### src/rtl/masked_subbytes_ctrl_if.sv
`default_nettype none
// ============================================================================
// Module   : masked_subbytes_ctrl_if
// Brief    : Start/state/S-box bus of the masked SubBytes sequencer.
// Revision : 1.0 - initial release
// ============================================================================
interface masked_subbytes_ctrl_if #(
    parameter int SHARES = 2
);
    logic                    StartxSI;
    logic [128*SHARES-1:0]   StatexDI;
    logic                    ReadyxSO;
    logic                    BusyxSO;
    logic                    DonexSO;
    logic [128*SHARES-1:0]   StatexDO;
    logic [8*SHARES-1:0]     SboxXxDO;
    logic [8*SHARES-1:0]     SboxQxDI;
    logic                    RndReqxSO;

    modport slave (
        input  StartxSI, StatexDI, SboxQxDI,
        output ReadyxSO, BusyxSO, DonexSO, StatexDO, SboxXxDO, RndReqxSO
    );

    modport master (
        output StartxSI, StatexDI, SboxQxDI,
        input  ReadyxSO, BusyxSO, DonexSO, StatexDO, SboxXxDO, RndReqxSO
    );
endinterface
`default_nettype wire

### src/rtl/masked_subbytes_ctrl.sv
`default_nettype none
// ============================================================================
// Module   : masked_subbytes_ctrl
// Brief    : Streams a shared AES state bytewise through a pipelined masked
//            S-box and reassembles the shared SubBytes result.
// Revision : 1.0 - initial release
// ============================================================================
module masked_subbytes_ctrl #(
    parameter int SHARES       = 2,
    parameter int SBOX_LATENCY = 5
) (
    input  wire                    ClkxCI,
    input  wire                    RstxBI,
    masked_subbytes_ctrl_if.slave  bus
);

    localparam int                   c_DRAIN_W    = $clog2(SBOX_LATENCY + 1);
    localparam logic [c_DRAIN_W-1:0] c_DRAIN_LAST = c_DRAIN_W'(SBOX_LATENCY - 1);
    localparam logic [3:0]           c_LAST_BYTE  = 4'hF;

    typedef enum logic [1:0] {
        S_IDLE  = 2'd0,
        S_FEED  = 2'd1,
        S_DRAIN = 2'd2,
        S_DONE  = 2'd3
    } state_t;

    state_t                  r_state;
    state_t                  w_state_nxt;

    logic [128*SHARES-1:0]   r_hold;
    logic [128*SHARES-1:0]   r_result;
    logic [3:0]              r_feed_cnt;
    logic [3:0]              r_cap_cnt;
    logic [c_DRAIN_W-1:0]    r_drain_cnt;
    logic [SBOX_LATENCY-1:0] r_vld_sr;
    logic [SBOX_LATENCY:0]   w_vld_sr_nxt;

    logic                    w_ready;
    logic                    w_busy;
    logic                    w_done;
    logic                    w_rnd_req;
    logic                    w_feeding;
    logic                    w_draining;
    logic                    w_start;
    logic                    w_capture;
    logic [8*SHARES-1:0]     w_sbox_x;

    // ------------------------------------------------------------------------
    // Control FSM
    // ------------------------------------------------------------------------
    always_ff @(posedge ClkxCI) begin
        if (RstxBI) begin
            r_state <= S_IDLE;
        end else begin
            r_state <= w_state_nxt;
        end
    end

    always_comb begin
        w_state_nxt = r_state;
        w_ready     = 1'b0;
        w_busy      = 1'b0;
        w_done      = 1'b0;
        w_rnd_req   = 1'b0;
        w_feeding   = 1'b0;
        w_draining  = 1'b0;
        w_start     = 1'b0;
        case (r_state)
            S_IDLE: begin
                w_ready = 1'b1;
                if (bus.StartxSI) begin
                    w_start     = 1'b1;
                    w_state_nxt = S_FEED;
                end
            end
            S_FEED: begin
                w_busy    = 1'b1;
                w_rnd_req = 1'b1;
                w_feeding = 1'b1;
                if (r_feed_cnt == c_LAST_BYTE) begin
                    w_state_nxt = S_DRAIN;
                end
            end
            S_DRAIN: begin
                w_busy     = 1'b1;
                w_rnd_req  = 1'b1;
                w_draining = 1'b1;
                // The last drain cycle coincides with the capture of byte 15.
                if (r_drain_cnt == c_DRAIN_LAST) begin
                    w_state_nxt = S_DONE;
                end
            end
            S_DONE: begin
                w_busy      = 1'b1;
                w_done      = 1'b1;
                w_state_nxt = S_IDLE;
            end
            default: begin
                w_state_nxt = S_IDLE;
            end
        endcase
    end

    // ------------------------------------------------------------------------
    // Datapath: holding register, counters, valid pipeline, result capture
    // ------------------------------------------------------------------------
    assign w_vld_sr_nxt = {r_vld_sr, w_feeding};
    assign w_capture    = r_vld_sr[SBOX_LATENCY-1];

    always_ff @(posedge ClkxCI) begin
        if (RstxBI) begin
            r_hold      <= '0;
            r_result    <= '0;
            r_feed_cnt  <= 4'd0;
            r_cap_cnt   <= 4'd0;
            r_drain_cnt <= '0;
            r_vld_sr    <= '0;
        end else begin
            if (w_start) begin
                r_hold <= bus.StatexDI;
            end

            r_feed_cnt  <= w_feeding  ? r_feed_cnt + 4'd1 : 4'd0;
            r_drain_cnt <= w_draining ? r_drain_cnt + c_DRAIN_W'(1) : '0;
            r_vld_sr    <= w_vld_sr_nxt[SBOX_LATENCY-1:0];

            // Each share is written independently; shares are never mixed.
            if (w_capture) begin
                for (int s = 0; s < SHARES; s++) begin
                    r_result[128*s + 8*r_cap_cnt +: 8] <= bus.SboxQxDI[8*s +: 8];
                end
                r_cap_cnt <= r_cap_cnt + 4'd1;
            end
        end
    end

    // ------------------------------------------------------------------------
    // Byte select towards the S-box, per share
    // ------------------------------------------------------------------------
    for (genvar s = 0; s < SHARES; s++) begin : g_feed_sel
        assign w_sbox_x[8*s +: 8] = w_feeding ? r_hold[128*s + 8*r_feed_cnt +: 8] : 8'h00;
    end

    assign bus.ReadyxSO  = w_ready;
    assign bus.BusyxSO   = w_busy;
    assign bus.DonexSO   = w_done;
    assign bus.RndReqxSO = w_rnd_req;
    assign bus.SboxXxDO  = w_sbox_x;
    assign bus.StatexDO  = r_result;

endmodule
`default_nettype wire

### src/flat_wrapper.sv
// flat-port wrapper written by rule: the top's interface ports become plain ports
module masked_subbytes_ctrl_flat 
#(
    parameter int SHARES       = 2,
    parameter int SBOX_LATENCY = 5
)
  (ClkxCI, RstxBI, bus_StartxSI, bus_StatexDI, bus_SboxQxDI, bus_ReadyxSO, bus_BusyxSO, bus_DonexSO, bus_StatexDO, bus_SboxXxDO, bus_RndReqxSO);
  masked_subbytes_ctrl_if #(.SHARES(SHARES)) bus_i ();
  input  wire ClkxCI;
  input  wire RstxBI;
  input wire logic [$bits(bus_i.StartxSI)-1:0] bus_StartxSI;
  input wire logic [$bits(bus_i.StatexDI)-1:0] bus_StatexDI;
  input wire logic [$bits(bus_i.SboxQxDI)-1:0] bus_SboxQxDI;
  output wire logic [$bits(bus_i.ReadyxSO)-1:0] bus_ReadyxSO;
  output wire logic [$bits(bus_i.BusyxSO)-1:0] bus_BusyxSO;
  output wire logic [$bits(bus_i.DonexSO)-1:0] bus_DonexSO;
  output wire logic [$bits(bus_i.StatexDO)-1:0] bus_StatexDO;
  output wire logic [$bits(bus_i.SboxXxDO)-1:0] bus_SboxXxDO;
  output wire logic [$bits(bus_i.RndReqxSO)-1:0] bus_RndReqxSO;
  assign bus_i.StartxSI = bus_StartxSI;
  assign bus_i.StatexDI = bus_StatexDI;
  assign bus_i.SboxQxDI = bus_SboxQxDI;
  assign bus_ReadyxSO = bus_i.ReadyxSO;
  assign bus_BusyxSO = bus_i.BusyxSO;
  assign bus_DonexSO = bus_i.DonexSO;
  assign bus_StatexDO = bus_i.StatexDO;
  assign bus_SboxXxDO = bus_i.SboxXxDO;
  assign bus_RndReqxSO = bus_i.RndReqxSO;
  masked_subbytes_ctrl #(.SHARES(SHARES), .SBOX_LATENCY(SBOX_LATENCY)) u_core (.ClkxCI(ClkxCI), .RstxBI(RstxBI), .bus(bus_i));
endmodule
### config.mk
export PLATFORM = ihp-sg13g2
export DESIGN_NAME = masked_subbytes_ctrl_flat
export DESIGN_NICKNAME = d
export VERILOG_FILES = /design/src/rtl/masked_subbytes_ctrl_if.sv /design/src/rtl/masked_subbytes_ctrl.sv /design/src/flat_wrapper.sv
export SDC_FILE = /design/constraint.sdc
export NUM_CORES = 1
export LEC_CHECK = 0
export ABC_AREA = 1
export BUFFER_PORTS_ARGS = -buffer_cell sg13g2_buf_2
export CAP_MARGIN = 25
export CORE_MARGIN = 30
export CORE_UTILIZATION = 43
export DETAILED_ROUTE_END_ITERATION = 8
export GPL_ROUTABILITY_DRIVEN = 0
export PLACE_DENSITY = 0.66
export RECOVER_POWER = 25
export SKIP_LAST_GASP = 1
export SLEW_MARGIN = 20
export SYNTH_ARGS = -nofsm -noshare
export SYNTH_HDL_FRONTEND = slang
export SYNTH_SLANG_ARGS = --single-unit
### constraint.sdc
create_clock -name ClkxCI -period 2.4 [get_ports ClkxCI]
set_input_delay 0.72 -clock ClkxCI [delete_from_list [all_inputs] [get_ports ClkxCI]]
set_output_delay 0.72 -clock ClkxCI [all_outputs]
set_load 0.03 [all_outputs]
# After elaboration in Yosys (flattened, before gate mapping)
# Index checks and enable logic that the tools add are counted.
# classes
order_cmp	0
n_bitwise	2
muxes	16
div_mod_pow	0
n_reduce_logical	6
eq_ne	8
n_shift	6
addsub	7
n_mul	0
# ops
cell	n
$bwmux 256	2
$shift 8x34->256 const A	2
$shiftx 8x34->256	2
$shiftx 256x33->8	1
$shiftx 256x8->8	1
$neg 32->34	1
$neg 7->34	1
$add 8x7->9 const A	2
$mux 8	2
$add 4x1->4 const B	2
$mux 1	8
$pmux 2 s4	1
$mux 2	3
$reduce_or 2->1	3
$eq 2x2->1 const B	2
$eq 4x4->1 const B	1
$ne 2x1->1 const B	2
$add 3x1->3 const B	1
$eq 3x3->1 const B	1
$reduce_and 3->1	1
$reduce_or 3->1	1
$eq 2x1->1 const B	1
$logic_not 2->1	1
$ne 2x2->1 const B	1
$not 1->1	2
# word_totals
reg_bits	530
input_bits	275
ramBits	0
rom_bits	0
n_memories	0
latch_bits	0
elab_cells	52

# Longest topological paths before layout
# logic_depth
word_depth	4
mapped_depth	12

# Least setup slack after synthesis
# Ideal clock, no wire load.
# synth_path
path_type	reg-to-output
start	reg u_core.r_feed_cnt[0]
end	out bus_SboxXxDO[0]
arrival_time_ns	1.005
setup_slack_ns	0.675
required_time_ns	1.680
path_stages_with_launch	10
cell_sequence	dfrbpq_1 > buf_2 > buf_8 > buf_2 > buf_2 > a21oi_1 > o21ai_1 > nand2_1 > nand3_1 > a21oi_1
# synth_via
elab_chain_cells	2
# synth_rtl
item	line_no	source
start: declaration	masked_subbytes_ctrl.sv:33	logic [3:0] r_feed_cnt;
start signal: assignment	masked_subbytes_ctrl.sv:124	r_feed_cnt <= w_feeding ? r_feed_cnt + 4'd1 : 4'd0;
$shiftx 256x8->8	masked_subbytes_ctrl.sv:142	assign w_sbox_x[8*s +: 8] = w_feeding ? r_hold[128*s + 8*r_feed_cnt +: 8] : 8'h00;
$mux 8	masked_subbytes_ctrl.sv:142	
end: declaration	flat_wrapper.sv:18	output wire logic [$bits(bus_i.SboxXxDO)-1:0] bus_SboxXxDO;
# Every way passes these cells.

# Worst setup path after layout
# layout_path
start	reg u_core.r_feed_cnt[1]
end	out bus_SboxXxDO[10]
# layout_via
elab_chain_cells	3
# layout_rtl
item	line_no
$add 8x7->9	masked_subbytes_ctrl.sv:142
$shiftx 256x33->8	masked_subbytes_ctrl.sv:142
$mux 8	masked_subbytes_ctrl.sv:142
# Every way passes these cells.

==> implementation parameters <==
Parameter                              Value

Status
  Status    finished with violations
  Violated checks    fanout limit

Placed design
  HPWL reported at the end of detailed placement    112000 um
  Cell Area, Placed    55100 um^2
  Port Buffer Count    550

Pwr
  Gate power share    0.076
  Leak Pwr    3330 nW
  Internal Pwr Total    19.2 mW
  Net Sw Power    4.21 mW
  Sequential share of power    0.548
  Power Density    391 nW/um^2
  Sw Share    0.180
  Power share of the clock group    0.376
  Overall Power    23.4 mW
  Peak supply drop    19400 uV

Timing
  Upper clock frequency limit    0.435 GHz
  Final hold slack    0.262 ns
  Setup repair after global routing missed its margin    true
  Share of the clock period used by the worst path after layout    0.958
  Hold violation count in the final report    0
  Total setup violations reported at the end of the flow    0
  Actual transition at the worst max-transition pin    0.594 ns
  Setup Skew    0.00734 ns
  Clock period minus final worst setup slack    2.30 ns
  Pins over their fanout limit    1
  Relative slew slack    0.763
  Max Transition Viols Final    0

Routing
  Antenna violation net count after detailed routing    0
  Final wirelength    135000 um
  Via count    23738
  Metal2 routed wirelength after detailed routing    68500 um
  First-pass iteration count of the detailed router    4
  Number of DRC markers in iteration 0    1336
  Routed wire length on Metal3    61000 um
  Wire per inst    31.7 um
  Vias per cell    5.60
  Number of remaining DRC errors    0
  Amount of wire on Metal4 after detailed routing    4650 um

Yosys
  Fraction of the yosys area taken by sequential cells    0.557
  Post-synthesis instance area    46700 um^2
  Distinct cells, synth    27
  Warnings, synthesis    1
  Synth top area cells    sg13g2_dfrbpq_1, sg13g2_a21oi_1, sg13g2_o21ai_1, sg13g2_nand2_1, sg13g2_nor2_1
  Post-Syn Instances    2962
  Yosys top cell by area    sg13g2_dfrbpq_1
  Avg Synthesized Cell Area    15.8 um^2
  Yosys reg bits    530
  Area share of the largest cell type after synthesis    0.557

Run
  Number of max-cap violations    0

Setup path
  Origin of the critical flop-to-flop path    u_core.r_cap_cnt[2]$_SDFFE_PP0P_
  Worst reg2reg endpoint    u_core.bus.StatexDO[51]$_SDFFE_PP0P_
  R2R cell count    10
  Critical Setup Path Class    flop to output pin
  Kind of start point of the critical path    flop
  Worst endpoint required time    1.68 ns
  Largest driver fanout on the critical path    8
  FF-to-FF setup slack    0.30 ns
  Arrival time reported for the critical path endpoint    1.58 ns
  Type of element capturing the critical path    output pin

Floorplanning
  Total number of placement rows    87
  Number of tap cells inserted    0
  Initial core utilization    0.431
  Floorplan Core Area    108000 um^2
  Die height    389 um
  Die X    389 um
  Total Die Area    152000 um^2
  Number of top-level pins    551

Global routing
  First-pass GRT wire length    190000 um
  Pin count of the biggest net entering global routing    17
  Number of antenna violations at the first check in global routing    2
  Total routing usage reported by global routing    0.112
  Total gr overflow    0
  Vias in the first global route    23596

Cells and area
  Fraction of layout instances using a drive strength above 1    0.152
  Total Nets Final    4504
  Final std cell area, no fill    59800 um^2
  Antenna Diode Count    0
  Area overhead of the layout relative to synthesis    28.1%
  Most frequent cells in the layout    sg13g2_tiehi, sg13g2_dfrbpq_1, sg13g2_a21oi_1, sg13g2_buf_2, sg13g2_buf_1
  Most common library cell in the layout ignoring fill and taps    sg13g2_tiehi

CTS
  Clock latency at the later pin of the worst-skew pair    0.34 ns
  Clock slew seen by the registers of the worst setup and hold paths    0.03 ns
  Clock Root Buffer    sg13g2_buf_16
  CTS tree    built
  Number of hold buffers added after cts    0
  Number of buffers inserted during clock tree synthesis    84
  Number of sinks driven by the clock tree    530
  H-tree level count    4
  Max Root-Sink Buffers    3

Worst hold path
  Terminating pin of the worst hold path    u_core.r_vld_sr[3]$_SDFF_PP0_
  Hold WC Path Type    flop to flop
  Worst Min Path Start    u_core.r_vld_sr[2]$_SDFF_PP0_
  Hold Path Cell Cnt    1
==> worst max-delay path: stages (launching register included) <==
cell and delay (ns):
sg13g2_dfrbpq_2 0.25, sg13g2_buf_8 0.12, sg13g2_buf_1 0.18, sg13g2_nand3_1 0.12, sg13g2_nand3_1 0.07, sg13g2_nor2_1 0.05
sg13g2_nor2_1 0.06, sg13g2_nand2_1 0.11, sg13g2_a21oi_1 0.12, sg13g2_buf_2 0.16
==> repair_timing <==
item | CTS | global route
gates resized for setup | 37 | 82
hold endpoints to repair | 0 | 0
pin swaps | 4 | 21
endpoints found under the setup margin | 16 | 16
setup buffers | 0 | 4
==> layer usage <==
metal / global-route usage / vias to the layer above / share of wire
Metal5: 0.000555 / - / 0.0028
Metal4: 0.00145 / 20 / 0.035
Metal1: - / 12159 / -
Metal2: 0.271 / 10957 / 0.51
Metal3: 0.183 / 602 / 0.45
==> per-stage QoR <==
stage	setup WS, ns	TNS [ns]	utilization	cells
after floorplan	0.675	0	-	3491
after global placement	0.212	0	0.510	4139
after detailed placement	0.200	0	0.510	4139
after CTS	-0.00512	-0.00512	0.552	4237
after global routing	-0.0175	-0.116	0.553	4241
final	0.100	0	0.553	4241
==> final cells by class <==
type	instances	area, um^2
fillers	6163	48400
clock buffers	98	4450
inverters	339	1900
flip-flops and latches	530	26000
multi-input cells	1828	15700
tie cells	530	3850
repair buffers	916	7870
==> state kept, by name (all words and copies together) (netlist names) <==
name,cells
u_core.bus.StatexDO,256
u_core.r_cap_cnt,4
u_core.r_drain_cnt,3
u_core.r_feed_cnt,4
u_core.r_hold,256
u_core.r_state,2
u_core.r_vld_sr,5
==> synthesized netlist by cell type <==
cell type and n:
sg13g2_nand4_1 10, sg13g2_nor2_2 16, sg13g2_xnor2_1 1, sg13g2_inv_1 323, sg13g2_a21o_1 1, sg13g2_a22oi_1 59
sg13g2_buf_4 66, sg13g2_a21oi_1 506, sg13g2_dfrbpq_1 530, sg13g2_nor2b_1 20, sg13g2_nand2_2 9, sg13g2_a21oi_2 3
sg13g2_buf_8 25, sg13g2_nor3_2 1, sg13g2_o21ai_1 379, sg13g2_inv_4 4, sg13g2_nor3_1 13, sg13g2_inv_2 12
sg13g2_tiehi 1, sg13g2_nand2_1 389, sg13g2_nand2b_1 12, sg13g2_buf_16 5, sg13g2_nor2_1 244, sg13g2_nand3_1 157
sg13g2_buf_1 94, sg13g2_buf_2 74, sg13g2_and3_1 8
==> kinds of logic after synthesis <==
| logic type | Yosys count | synth area share |
|---|---|---|
| other | 1 | 0.000156 |
| AND/OR/NAND/NOR | 879 | 0.148 |
| AO/OA/AOI/OAI | 948 | 0.187 |
| XOR/XNOR | 1 | 0.000311 |
| buffers and inverters | 603 | 0.108 |
| flip-flops | 530 | 0.557 |
==> power groups by stage <==
stage | registers, mW | logic, mW | clock network, mW
final | 12.8 | 1.78 | 8.78
after CTS | 12.8 | 1.71 | 8.82
after detailed placement | 12.9 | 1.69 | 0
after floorplan | 12.8 | 1.08 | 0
after global placement | 12.9 | 1.67 | 0
after global routing | 12.8 | 1.98 | 9.14
==> how the worst max path moves through the flow <==
| stage | from | end | slack [ns] | cells after the start |
|---|---|---|---|---|
| 4_1_cts | u_core.r_feed_cnt[0]$_SDFF_PP0_ | bus_SboxXxDO[14] | -0.005 | 10 |
| 6_report | u_core.r_feed_cnt[1]$_SDFF_PP0_ | bus_SboxXxDO[10] | 0.10 | 9 |
| 5_1_grt | u_core.r_feed_cnt[0]$_SDFF_PP0_ | bus_SboxXxDO[7] | -0.02 | 10 |
| 2_1_floorplan | u_core.r_feed_cnt[0]$_SDFF_PP0_ | bus_SboxXxDO[0] | 0.68 | 9 |
| 3_5_place_dp | u_core.r_feed_cnt[0]$_SDFF_PP0_ | bus_SboxXxDO[5] | 0.20 | 10 |
| 3_3_place_gp | u_core.r_feed_cnt[0]$_SDFF_PP0_ | bus_SboxXxDO[3] | 0.21 | 10 |
Power figures use the tool's default switching activity.
